$ cat config.mk
export PLATFORM = asap7
export DESIGN_NAME = a2wb_cmd_arb
export DESIGN_NICKNAME = d
export VERILOG_FILES = /design/src/rtl/a2wb_cmd_arb.sv
export SDC_FILE = /design/constraint.sdc
export NUM_CORES = 1
export LEC_CHECK = 0
export BUFFER_PORTS_ARGS = -buffer_cell BUFx2_ASAP7_75t_R
export CAP_MARGIN = 20
export CORE_MARGIN = 2.5
export CORE_UTILIZATION = 25
export CORNER = TC
export DETAILED_ROUTE_END_ITERATION = 16
export PLACE_DENSITY_LB_ADDON = 0.05
export SYNTH_ARGS = -nofsm -noshare
export SYNTH_HDL_FRONTEND = slang
export SYNTH_SLANG_ARGS = --single-unit
export TNS_END_PERCENT = 30
$ cat constraint.sdc
# times in ps, capacitances in fF
create_clock -name clk -period 1023 [get_ports clk]
set_clock_uncertainty 5 [all_clocks]
set_input_delay 102.3 -clock clk [delete_from_list [all_inputs] [get_ports clk]]
set_output_delay 102.3 -clock clk [all_outputs]
set_load 5 [all_outputs]
$ cat src/rtl/a2wb_cmd_arb.sv
// Round-robin arbiter: NREQ single-outstanding commands onto one classic Wishbone bus with timeout.
// Latency: grant->wb_cyc 1 cycle, wb_ack->req_ack 1 cycle; requesters hold req_valid until req_ack.
module a2wb_cmd_arb #(
    parameter int NREQ    = 4,
    parameter int TMO_CYC = 255
) (
    input  logic                 clk,
    input  logic                 rst,
    input  logic [NREQ-1:0]      req_valid,
    input  logic [NREQ-1:0]      req_we,
    input  logic [4*NREQ-1:0]    req_sel,
    input  logic [32*NREQ-1:0]   req_adr,
    input  logic [32*NREQ-1:0]   req_datw,
    input  logic [8*NREQ-1:0]    req_ext,
    output logic [NREQ-1:0]      req_ack,
    output logic [NREQ-1:0]      req_err,
    output logic [31:0]          rsp_datr,
    output logic                 wb_cyc,
    output logic                 wb_stb,
    output logic                 wb_we,
    output logic [3:0]           wb_sel,
    output logic [31:0]          wb_adr,
    output logic [31:0]          wb_datw,
    output logic [7:0]           wb_ext,
    input  logic                 wb_ack,
    input  logic                 wb_err,
    input  logic [31:0]          wb_datr,
    output logic [1:0]           gnt_id
);

    typedef enum logic [1:0] {IDLE, BUS, RSP} state_t;

    state_t      state;
    logic [1:0]  rr_ptr;
    logic [7:0]  tmo_cnt;

    logic        found;
    logic [1:0]  winner;
    logic [1:0]  rr_next;

    logic        bus_done;
    logic        bus_fail;
    logic [31:0] bus_dat;
    logic [NREQ-1:0] gnt_vec;

    // Search starts at rr_ptr so the least-recently-granted requester wins.
    always_comb begin
        found  = 1'b0;
        winner = 2'd0;
        for (int i = 0; i < NREQ; i++) begin
            if (!found && req_valid[(int'(rr_ptr) + i) % NREQ]) begin
                found  = 1'b1;
                winner = 2'((int'(rr_ptr) + i) % NREQ);
            end
        end
    end

    assign rr_next = (winner == 2'(NREQ - 1)) ? 2'd0 : winner + 2'd1;
    assign gnt_vec = NREQ'(1) << gnt_id;
    assign wb_stb  = wb_cyc;

    // Termination priority: ack, then slave error, then timeout.
    always_comb begin
        bus_done = 1'b0;
        bus_fail = 1'b0;
        bus_dat  = 32'h0;
        if (wb_ack) begin
            bus_done = 1'b1;
            bus_dat  = wb_datr;
        end else if (wb_err) begin
            bus_done = 1'b1;
            bus_fail = 1'b1;
        end else if (tmo_cnt == 8'(TMO_CYC - 1)) begin
            bus_done = 1'b1;
            bus_fail = 1'b1;
            bus_dat  = 32'hFFFF_FFFF;
        end
    end

    always_ff @(posedge clk or posedge rst) begin
        if (rst) begin
            state    <= IDLE;
            rr_ptr   <= 2'd0;
            tmo_cnt  <= 8'd0;
            gnt_id   <= 2'd0;
            wb_cyc   <= 1'b0;
            wb_we    <= 1'b0;
            wb_sel   <= 4'h0;
            wb_adr   <= 32'h0;
            wb_datw  <= 32'h0;
            wb_ext   <= 8'h0;
            req_ack  <= '0;
            req_err  <= '0;
            rsp_datr <= 32'h0;
        end else begin
            case (state)
                IDLE: begin
                    if (found) begin
                        wb_we   <= req_we[winner];
                        wb_sel  <= req_sel[int'(winner)*4 +: 4];
                        wb_adr  <= req_adr[int'(winner)*32 +: 32];
                        wb_datw <= req_datw[int'(winner)*32 +: 32];
                        wb_ext  <= req_ext[int'(winner)*8 +: 8];
                        gnt_id  <= winner;
                        rr_ptr  <= rr_next;
                        wb_cyc  <= 1'b1;
                        state   <= BUS;
                    end
                end
                BUS: begin
                    tmo_cnt <= tmo_cnt + 8'd1;
                    if (bus_done) begin
                        wb_cyc   <= 1'b0;
                        req_ack  <= gnt_vec;
                        req_err  <= bus_fail ? gnt_vec : '0;
                        rsp_datr <= bus_dat;
                        state    <= RSP;
                    end
                end
                RSP: begin
                    req_ack  <= '0;
                    req_err  <= '0;
                    rsp_datr <= 32'h0;
                    tmo_cnt  <= 8'd0;
                    state    <= IDLE;
                end
                default: state <= IDLE;
            endcase
        end
    end

endmodule

* Word-level counts from Yosys, hierarchy flattened
Cells that the tools add are included.
Storage, ports and cells: flip-flop bits (word level) 132, input port bits 348, output and inout bits 121, logic and storage cells 96
Operators by class: add/subtract/negate cells 5, $lt $le $gt $ge 5, equal/unequal tests 6, shift-type cells 5, mux-type cells 43, bitwise logic cells 3, reductions and logical operators 16
Operators by type and width (number):
- 128-bit by 8-bit variable part select with 32-bit output | 2
- 32-bit 2-to-1 mux | 4
- 32-bit one-hot mux with 2 select lines | 1
- 32-bit by 6-bit variable part select with 8-bit output | 1
- 1-bit 2-to-1 mux | 18
- 4-bit one-hot mux with 2 select lines | 2
- 8-bit one-hot mux with 2 select lines | 1
- 16-bit by 5-bit variable part select with 4-bit output | 1
- 2-bit 2-to-1 mux | 7
- 3-bit by 4-bit less-than comparator with 1-bit output (second input constant) | 3
- 4-bit 2-to-1 mux | 3
- 1-bit binary-select mux with 2-bit select | 5
- 8-bit by 1-bit adder with 8-bit output (second input constant) | 1
- 8-bit equality test (second input constant) | 1
- 2-bit by 3-bit less-than comparator with 1-bit output (second input constant) | 2
- 2-bit AND reduction | 3
- 2-bit OR reduction | 3
- 2-bit by 1-bit adder with 2-bit output (second input constant) | 2
- 2-bit adder (second input constant) | 2
- 2-bit equality test (second input constant) | 2
- 2-bit inequality test (second input constant) | 2
- 2-bit one-hot mux with 2 select lines | 1
- 2-bit nonzero test | 2
- 1-bit by 2-bit left shift with 4-bit output (first input constant) | 1
- 7 further kinds | 13

* Depth between registers and ports, before layout
Gate-level depths: netlist of the first run.
depth after elaboration 16, mapped depth 8, depth with buffers taken out 5

* Worst setup path before layout of the first run
OpenSTA, ideal clock, no wires.
path type input to register, start input port req_valid[1], end register wb_datw[0], library setup time 19.6 ps, data arrival time 315.9 ps, data required time 998.4 ps, path slack 682.6 ps, stages on the path 8, path buffers 3, cell sequence OR2x2 > BUFx4f > OR3x2 > NAND3x2 > BUFx12f > BUFx3 > OR4x1 > OA211x2
On the way: word-level cells in the longest chain between the ends 13, elaborated cells on any way between the ends 27, those cells by class shift: 1; mux: 19; reduce/logical: 7
RTL lines:
- start: declaration | line 9 | input logic [NREQ-1:0] req_valid,
- 1-bit binary-select mux with 2-bit select | line 51 | if (!found && req_valid[(int'(rr_ptr) + i) % NREQ]) begin
- 1-bit 2-to-1 mux (implied by the code) | line 51
- 1-bit 2-to-1 mux | line 51
- 1-bit logical NOT | line 51
- 1-bit logical AND | line 51
- 1-bit 2-to-1 mux | line 51
- 1-bit logical NOT | line 51
- 1-bit logical AND | line 51
- 1-bit 2-to-1 mux | line 51
- 1-bit logical NOT | line 51
- 1-bit logical AND | line 51
- 2-bit 2-to-1 mux / 1-bit 2-to-1 mux (equally long branches) | line 51
- 128-bit by 8-bit variable part select with 32-bit output / 2-bit AND reduction (equally long branches)
- end signal: assignment | line 102 | wb_datw <= req_datw[int'(winner)*32 +: 32];
- end: declaration | line 23 | output logic [31:0] wb_datw,
Several ways; a longest one is shown, not always the timed one. The select of a mux whose other input is x is not followed. A chain may end at the register's enable or synchronous reset.

* Worst setup path after layout of the first run
start register rr_ptr[0], end register wb_adr[14]
On the way: word-level cells in the longest chain between the ends 13, elaborated cells on any way between the ends 30, those cells by class add/sub: 3; shift: 1; mux: 19; reduce/logical: 7
RTL lines:
- start: declaration | line 34 | logic [1:0] rr_ptr;
- start signal: assignment | line 105 | rr_ptr <= rr_next;
- 2-bit by 1-bit adder with 2-bit output / 1-bit binary-select mux with 2-bit select (equally long branches) | line 51, 53
- 1-bit binary-select mux with 2-bit select / 1-bit 2-to-1 mux (equally long branches) | line 51
- 1-bit 2-to-1 mux (implied by the code) | line 51
- 1-bit 2-to-1 mux (implied by the code) / 1-bit logical NOT (equally long branches) | line 51
- 1-bit logical AND | line 51
- 1-bit 2-to-1 mux | line 51
- 1-bit logical NOT | line 51
- 1-bit logical AND | line 51
- 1-bit 2-to-1 mux | line 51
- 1-bit logical NOT | line 51
- 1-bit logical AND | line 51
- 2-bit 2-to-1 mux / 1-bit 2-to-1 mux (equally long branches) | line 51
- 128-bit by 8-bit variable part select with 32-bit output / 2-bit AND reduction (equally long branches)
- end signal: assignment | line 101 | wb_adr <= req_adr[int'(winner)*32 +: 32];
- end: declaration | line 22 | output logic [31:0] wb_adr,
Several ways; a longest one is shown, not always the timed one. The select of a mux whose other input is x is not followed.

==> out/results.tsv, run 1 <==
metric	value	unit
crit-path leading delay family	compound AO/OA/AOI/OAI gates	
Routed Antenna Nets	0	
Final nets	1940	
H-Tree Depth	4	
slowest stage delay, CP	93	ps
commonest non-fill, non-tap cells in the layout	BUFx2 (468), OA211x2 (309), INVx1 (134)	
ratio of cells with drive above 1 in the final layout	0.543	
outcome	finished, final reports clean	
CTS resizes	0	
sequential power share	0.231	
post-synth top area cell	DFFASRHQNx1	
Initial Util	0.254	
Final Hold Slack	24.2	ps
Design Area, Final	187	µm²
Slew Limit Fails	0	
Detail Route M3 WL	2530	µm
Ant. Diodes	0	
Max VDD drop	2280	µV
f_max	1.87	GHz
Cells after Synth	1093	
Design Power	1.35	mW
post-DP HPWL	4510	µm
minimum clock period	536	ps
CTS tree	done	
Syn Std Cell Area	142	µm²
CP max FO	78	
filler cell count	2941	
Setup crit start kind	register	
Die Footprint	831	µm²
prevailing post-synth register cell	DFFASRHQNx1	
post-placement cell count	1744	
#FFs+latches synth	132	
buffers added on ports	468	
Final Non-Filler Cells	1779	
first-pass GRT wire length	8850	µm
DRT M2 WL	2270	µm
Area Growth Syn to Fin	31.5	%
worst endpoint required time	1079	ps
hold buffer count at CTS	0	
Critical Path AT	592	ps
leading cell type in the layout, fill and taps excluded	BUFx2	
number of iterations in the first detailed-routing pass	4	
Area contributors post-synth	DFFASRHQNx1 (35%), OA211x2 (25%), AO21x1 (7.4%)	
final worst path period share	0.524	
GRT Total Usage	0.0894	
cell mode on critical path	BUFx3	
Final Wtd Congestion	0.556	
Critical Path Sink Type	register	
Clock power frac	0.160	
Ports	469	
1st-iter DRT viols	353	
Pint	0.739	mW
unique cell type count in the Yosys netlist	37	
Async SR Flop Fraction	1.00	
Hold Crit Class	in -> async	
Reg area	50.0	µm²
crit-path cells	AOI221x1 > BUFx3 > OA21x2 > BUFx3 > AO21x1 > OA211x2	
worst-margin pin slew	311	ps
slowest CP cell	OA21x2	
pre-CTS WS	422	ps
Seq/Total Area, Yosys	0.353	
num rows	87	
max-cap violations	0	
Leak	136	nW
sw frac	0.451	
Slew HR	0.0270	
Ys Warns	1	
cell area power density	7210	nW/µm²
post-CTS setup buffer count	0	
largest net degree at the start of global routing	126	
CTS Buffer Depth	2	
Comb pwr share	0.609	
Placement Cell Area	177	µm²
net load switching power	0.607	mW
Die Width	28.8	µm
M4 Routed Length	937	µm
root buffer cell	BUFx8	
Die Y	28.8	µm
Hold Vio Cnt, Final	0	
Synth top area share	0.353	
Multi-input gate area	73.6	µm²
final setup violation count	0	
routed vias	13900	
Final WS setup	487	ps
Routed WL	6390	µm
gr ovfl total	0	
CP bufs+invs	2	
Clock Sinks	132	
post-route setup TNS	0	ps
syn_area_per_cell	0.130	µm²
post-DR wirelength/cell	3.59	µm
# DRC	0	
kind of critical path	reg -> reg	
Core ar.	558	µm²
number of global-route vias before repair	12600	
Clk pin slew, worst setup/hold paths	13	ps
number of buffers created by CTS	17	
vias per cell	7.79	
RSZ-0062 raised after global routing	no	
end-of-flow core utilization	0.334	
Clk Latency, worst-skew pair	81	ps
path summary, 6_finish.rpt:
path | startpoint | end | slack [ps] | cells after the start
worst max-delay path | rr_ptr[0] | wb_adr[14] | 487 | 6
worst min-delay path | rst | wb_datw[9] | 24 | 2
worst max register to register | rr_ptr[0] | wb_adr[14] | 487 | 6
worst min register to register | wb_cyc | wb_cyc | 54 | 1
max in group asynchronous | rst | wb_adr[26] | 814 | 3
min in group clk | wb_datr[18] | rsp_datr[18] | 53 | 3
power by group through the flow:
stage / sequential [mW] / combinational, mW / clock, mW
after detailed placement: 0.314 / 0.817 / 0
after global routing: 0.316 / 0.859 / 0.227
final: 0.312 / 0.820 / 0.215
after floorplan: 0.302 / 0.686 / 0
after CTS: 0.312 / 0.819 / 0.219
after global placement: 0.315 / 0.813 / 0
flip-flops by register name (all words and copies together), names as in the netlist:
register,flops
state,2
wb_adr,32
wb_we,1
wb_sel,4
wb_cyc,1
req_ack,4
rr_ptr,2
gnt_id,2
wb_datw,32
wb_ext,8
rsp_datr,32
req_err,4
tmo_cnt,8
synthesized netlist by cell type (all sizes together), types with 4 or more instances:
library cell  count
OR2               4
AOI21             5
AND4              6
AO22             34
NAND2            85
NOR2              6
OA21              5
OR4              81
DFFASRHQN       132
BUF             138
OR3               4
AO32              6
OA211           309
AO21            121
INV             137
final cells by class:
type | count | share of cell area
Tie cell | 132 | 0.0309
Tap cell | 174 | 0.0272
Multi-Input combinational cell | 685 | 0.394
Timing Repair Buffer | 487 | 0.200
Clock buffer | 18 | 0.0295
Sequential cell | 132 | 0.268
Inverter | 137 | 0.0325
Clock inverter | 14 | 0.0176
logic make-up (layout without fill, tap and decap cells):
family,Yosys count,after routing,synth area share
XOR/XNOR,3,3,0.00339
AND/OR/NAND/NOR,193,193,0.131
buffers and inverters,275,656,0.129
other,1,132,0.000308
flip-flops,132,132,0.353
AO/OA/AOI/OAI,489,489,0.384
per-layer routing:
metal  global-route usage  vias up  share of wire
M7                      0        -              0
M6                      0        0              0
M5                 0.0547        4           0.10
M4                 0.0668      334           0.15
M3                  0.147      959           0.40
M2                  0.179     7641           0.36
M1                      -     4918              -
Power figures use the tool's default switching activity.
==> run 2, diff against run 1 <==
clock period = 520 ps   (was 1023 ps; I/O delays follow)
==> out/results.tsv, run 2 (synthesis gave the netlist of run 1 again) <==
metric	value	unit	change
Core ar.	558	µm²	unchanged
num rows	87		unchanged
Multi-input gate area	73.6	µm²	unchanged
Max VDD drop	3560	µV	+56%
Final nets	1980		+2.1%
1st-iter DRT viols	333		-5.7%
DRT M2 WL	2240	µm	-1.6%
Final Wtd Congestion	0.559		+0.45%
CP max FO	68		-13%
M4 Routed Length	868	µm	-7.4%
routed vias	14100		+1.8%
first-pass GRT wire length	8710	µm	-1.5%
H-Tree Depth	4		unchanged
minimum clock period	421	ps	-115 ps
CTS Buffer Depth	2		unchanged
number of buffers created by CTS	17		unchanged
GRT Total Usage	0.0880		-0.00141
# DRC	0		unchanged
Die Y	28.8	µm	unchanged
Final Hold Slack	4.39	ps	-19.8 ps
final worst path period share	0.810		+0.286
Die Footprint	831	µm²	unchanged
Critical Path Sink Type	register		
Comb pwr share	0.613		+0.004
final setup violation count	0		unchanged
leading cell type in the layout, fill and taps excluded	BUFx2		
post-route setup TNS	0	ps	unchanged
vias per cell	7.75		-0.44%
Slew HR	0.199		+0.172
kind of critical path	reg -> reg		
CTS tree	done		
ratio of cells with drive above 1 in the final layout	0.554		+0.0111
Ant. Diodes	0		unchanged
Leak	138	nW	+1.6%
number of global-route vias before repair	12600		+0.29%
Design Power	2.64	mW	+96%
Ports	469		unchanged
worst endpoint required time	588	ps	-491 ps
Clock power frac	0.158		-0.002
Routed Antenna Nets	0		unchanged
FF-to-FF Start	rr_ptr[1]		
Hold Vio Cnt, Final	0		unchanged
cell area power density	14000	nW/µm²	+94%
Die Width	28.8	µm	unchanged
post-DP HPWL	4530	µm	+0.45%
r2r endpoint	wb_datw[26]		
Initial Util	0.254		unchanged
largest net degree at the start of global routing	121		-4.0%
sequential power share	0.229		-0.002
Area Growth Syn to Fin	32.6	%	
sw frac	0.445		-0.00562
Pint	1.46	mW	+98%
Setup crit start kind	register		
max-cap violations	0		unchanged
root buffer cell	BUFx8		
post-DR wirelength/cell	3.47	µm	-3.4%
Detail Route M3 WL	2530	µm	unchanged
Reg area	50.0	µm²	unchanged
R2R cell count	6		unchanged
RSZ-0062 raised after global routing	no		
f_max	2.37	GHz	+27%
Hold Crit Class	in -> async		
number of iterations in the first detailed-routing pass	5		+1
Routed WL	6310	µm	-1.2%
post-placement cell count	1754		+0.57%
outcome	finished, final reports clean		
Clock Sinks	132		unchanged
Clk Latency, worst-skew pair	82	ps	about the same
r2r setup slk	99	ps	-388 ps
buffers added on ports	468		unchanged
Critical Path AT	489	ps	-103 ps
gr ovfl total	0		unchanged
Final Non-Filler Cells	1819		+2.2%
commonest non-fill, non-tap cells in the layout	BUFx2 (500), OA211x2 (309), INVx1 (134)		
net load switching power	1.17	mW	+93%
filler cell count	2876		-2.2%
worst-margin pin slew	256	ps	-55.1 ps
Largest regs	rsp_datr x32, wb_adr x32, wb_datw x32		
Clk pin slew, worst setup/hold paths	13	ps	about the same
Slew Limit Fails	0		unchanged
==> run 2: area by class of cell <==
class                      count  area share
clock inverter                11     0.00914
tap                          174      0.0270
multi-input combinational    685       0.391
sequential                   132       0.266
inverter                     137      0.0322
clock buffer                  21      0.0315
tie                          132      0.0307
timing repair buffer         527       0.213
==> run 2: metrics by stage <==
step | utilization | area (µm²) | setup slack (ps)
6_report | 0.337 | 188 | 98.8
2_1_floorplan | - | 148 | 107
3_3_place_gp | 0.318 | 177 | 114
5_1_grt | 0.337 | 188 | 90.9
3_5_place_dp | 0.318 | 177 | 107
4_1_cts | 0.336 | 187 | 121
==> run 2: critical path, stage by stage, from the launching register on <==
cell	delay, ps
DFFASRHQNx1	84
OAI21x1	19
AO221x2	83
BUFx6f	52
OA211x2	65
OR4x1	37
OA211x2	37
==> run 2: how the worst max path moves through the flow <==
stage / startpoint / to / cells past startpoint
6_report: rr_ptr[1] / wb_datw[26] / 6
5_1_grt: rr_ptr[1] / wb_datw[26] / 6
4_1_cts: rr_ptr[0] / wb_ext[6] / 6
3_5_place_dp: req_valid[3] / wb_adr[22] / 7
3_3_place_gp: req_valid[3] / wb_adr[20] / 7
2_1_floorplan: rst / gnt_id[0] / 1
==> run 2: layer usage <==
metal,global-route usage,vias to the layer above,share of wire
M7,0,-,0
M5,0.0574,2,0.11
M1,-,4998,-
M2,0.176,7807,0.35
M6,0,0,0
M4,0.0608,341,0.14
M3,0.146,957,0.40
==> run 2: power by group through the flow <==
stage / Clock (mW) / Combinational, mW / Sequential, mW
global placement: 0 / 1.61 / 0.609
finish: 0.415 / 1.62 / 0.604
CTS: 0.423 / 1.62 / 0.605
global route: 0.434 / 1.70 / 0.613
floorplan: 0 / 1.35 / 0.595
detailed placement: 0 / 1.61 / 0.609
==> run 2: repair_timing <==
action	in CTS	in global routing
gates resized for setup	0	0
hold buffers	31	0
setup buffers	0	0
endpoints found under the hold margin	42	0
==> run 3, diff against run 2 <==
clock period = 426 ps   (was 520 ps; I/O delays follow)
==> out/results.tsv, run 3 (synthesis gave the netlist of run 1 again) <==
metric	value	unit	change
Routed Antenna Nets	0		unchanged
Max VDD drop	4740	µV	+33%
outcome	finished, final reports clean		
RSZ-0062 raised after global routing	no		
Core ar.	558	µm²	unchanged
ratio of cells with drive above 1 in the final layout	0.558		+0.00430
Leak	141	nW	+2.2%
max-cap violations	0		unchanged
CTS resizes	0		unchanged
FF-to-FF Start	rr_ptr[0]		
filler cell count	2925		+1.7%
number of buffers created by CTS	17		unchanged
most crowded layer after global routing	M2		
CTS tree	done		
CP max FO	77		+13%
Die Footprint	831	µm²	unchanged
Critical Path Sink Type	register		
Final nets	1997		+0.86%
Largest regs	rsp_datr x32, wb_adr x32, wb_datw x32		
final setup violation count	0		unchanged
leading cell type in the layout, fill and taps excluded	BUFx2		
crit-path cells	AND3x1 > AO221x1 > AO21x2 > BUFx6f > OR4x1 > OA211x2		
H-Tree Depth	4		unchanged
post-DP HPWL	4620	µm	+2.0%
cell area power density	17000	nW/µm²	+22%
post-route setup TNS	0	ps	unchanged
Final WS setup	33.6	ps	-65.2 ps
Area Growth Syn to Fin	33.8	%	
Hold Vio Cnt, Final	0		unchanged
CTS Buffer Depth	2		unchanged
CP bufs+invs	1		unchanged
buffers added on ports	468		unchanged
Ant. Diodes	0		unchanged
Setup crit start kind	register		
Slew Limit Fails	0		unchanged
# DRC	0		unchanged
commonest non-fill, non-tap cells in the layout	BUFx2 (509), OA211x2 (309), INVx1 (134)		
Setup crit end	wb_adr[13]		
slowest stage delay, CP	85	ps	+2 ps
routing usage on M3	0.145		-0.00142
GRT Total Usage	0.0892		+0.00121
r2r endpoint	wb_adr[13]		
worst endpoint required time	493	ps	-95 ps
post-DR wirelength/cell	3.48	µm	+0.35%
R2R cell count	6		unchanged
crit-path leading delay family	compound AO/OA/AOI/OAI gates		
Hold Crit Class	in -> reg		
Routed WL	6390	µm	+1.2%
Clock Sinks	132		unchanged
vias per cell	7.73		-0.29%
number of iterations in the first detailed-routing pass	4		-1
Die Width	28.8	µm	unchanged
kind of critical path	reg -> reg		
largest net degree at the start of global routing	78		-36%
Final Wtd Congestion	0.563		+0.79%
r2r setup slk	34	ps	-65 ps
worst-margin pin slew	224	ps	-32.1 ps
CP startpoint	rr_ptr[0]		
num rows	87		unchanged
Clk pin slew, worst setup/hold paths	14	ps	about the same
Initial Util	0.254		unchanged
M4 usage	0.0628		+0.00203
Critical Path AT	460	ps	-29 ps
Ports	469		unchanged
root buffer cell	BUFx8		
slowest CP cell	DFFASRHQNx1		
f_max	2.55	GHz	+7.3%
grt M2 use	0.180		+0.00447
number of global-route vias before repair	12800		+1.1%
final worst path period share	0.921		+0.111
Die Y	28.8	µm	unchanged
cell depth of the worst setup path	6		unchanged
gr ovfl total	0		unchanged
Slew HR	0.299		+0.100
routed vias	14200		+0.59%
minimum clock period	392	ps	-28.8 ps
pre-CTS WS	62.3	ps	-44.5 ps
Clk Latency, worst-skew pair	82	ps	about the same
first-pass GRT wire length	8850	µm	+1.6%
1st-iter DRT viols	271		-19%
-- run 3: worst min-delay path by stage --
stage / from / endpoint / slack [ps] / depth (start not counted)
after floorplan: wb_cyc / wb_cyc / 51 / 1
after global placement: wb_cyc / wb_cyc / 54 / 1
after detailed placement: wb_cyc / wb_cyc / 56 / 1
after CTS: req_adr[54] / wb_adr[22] / 0.02 / 3
after global routing: req_adr[51] / wb_adr[19] / 0.07 / 3
final: req_adr[51] / wb_adr[19] / 5 / 3
-- run 3: worst reg2reg max path, stage delays in order, from the launching register on --
cell         delay (ps)
DFFASRHQNx1          85
AND3x1               29
AO221x1              36
AO21x2               34
BUFx6f               31
OR4x1               126
OA211x2              38
-- run 3: power breakdown --
part	switching [mW]	leakage [nW]	internal [mW]
clock	0.199	10.4	0.299
combinational	1.13	108	0.870
sequential	0.115	22.9	0.621
total	1.44	141	1.79
-- run 3: routing by layer --
metal	share of wire	routed length (µm)
M2	0.36	2300
M3	0.39	2500
M4	0.14	900
M5	0.11	693
M6	0	0
M7	0	0
-- run 3: what timing repair did --
action | in CTS | in global routing
setup buffers | 0 | 0
endpoints found under the hold margin | 76 | 2
hold buffers | 40 | 1
-- run 3: through the flow --
stage                     cell area (µm²)  cells  total power [mW]  hold slack (ps)  utilization
after global placement                179   1762              2.76             53.6        0.321
after floorplan                       148   1224              2.37             51.1            -
after detailed placement              179   1762              2.75             55.8        0.321
after CTS                             189   1833              3.26           0.0225        0.339
final                                 190   1835              3.23             4.79        0.340
after global routing                  190   1835              3.37           0.0710        0.340
-- run 3: cell type report --
cell class	count	area, µm²	area share
repair buffers	544	42.2	0.222
tie cells	132	5.77	0.0304
clock buffers	19	5.69	0.0300
well taps	174	5.07	0.0267
inverters	137	6.07	0.0320
multi-input cells	685	73.6	0.388
clock inverters	12	1.40	0.00737
flip-flops and latches	132	50.0	0.264
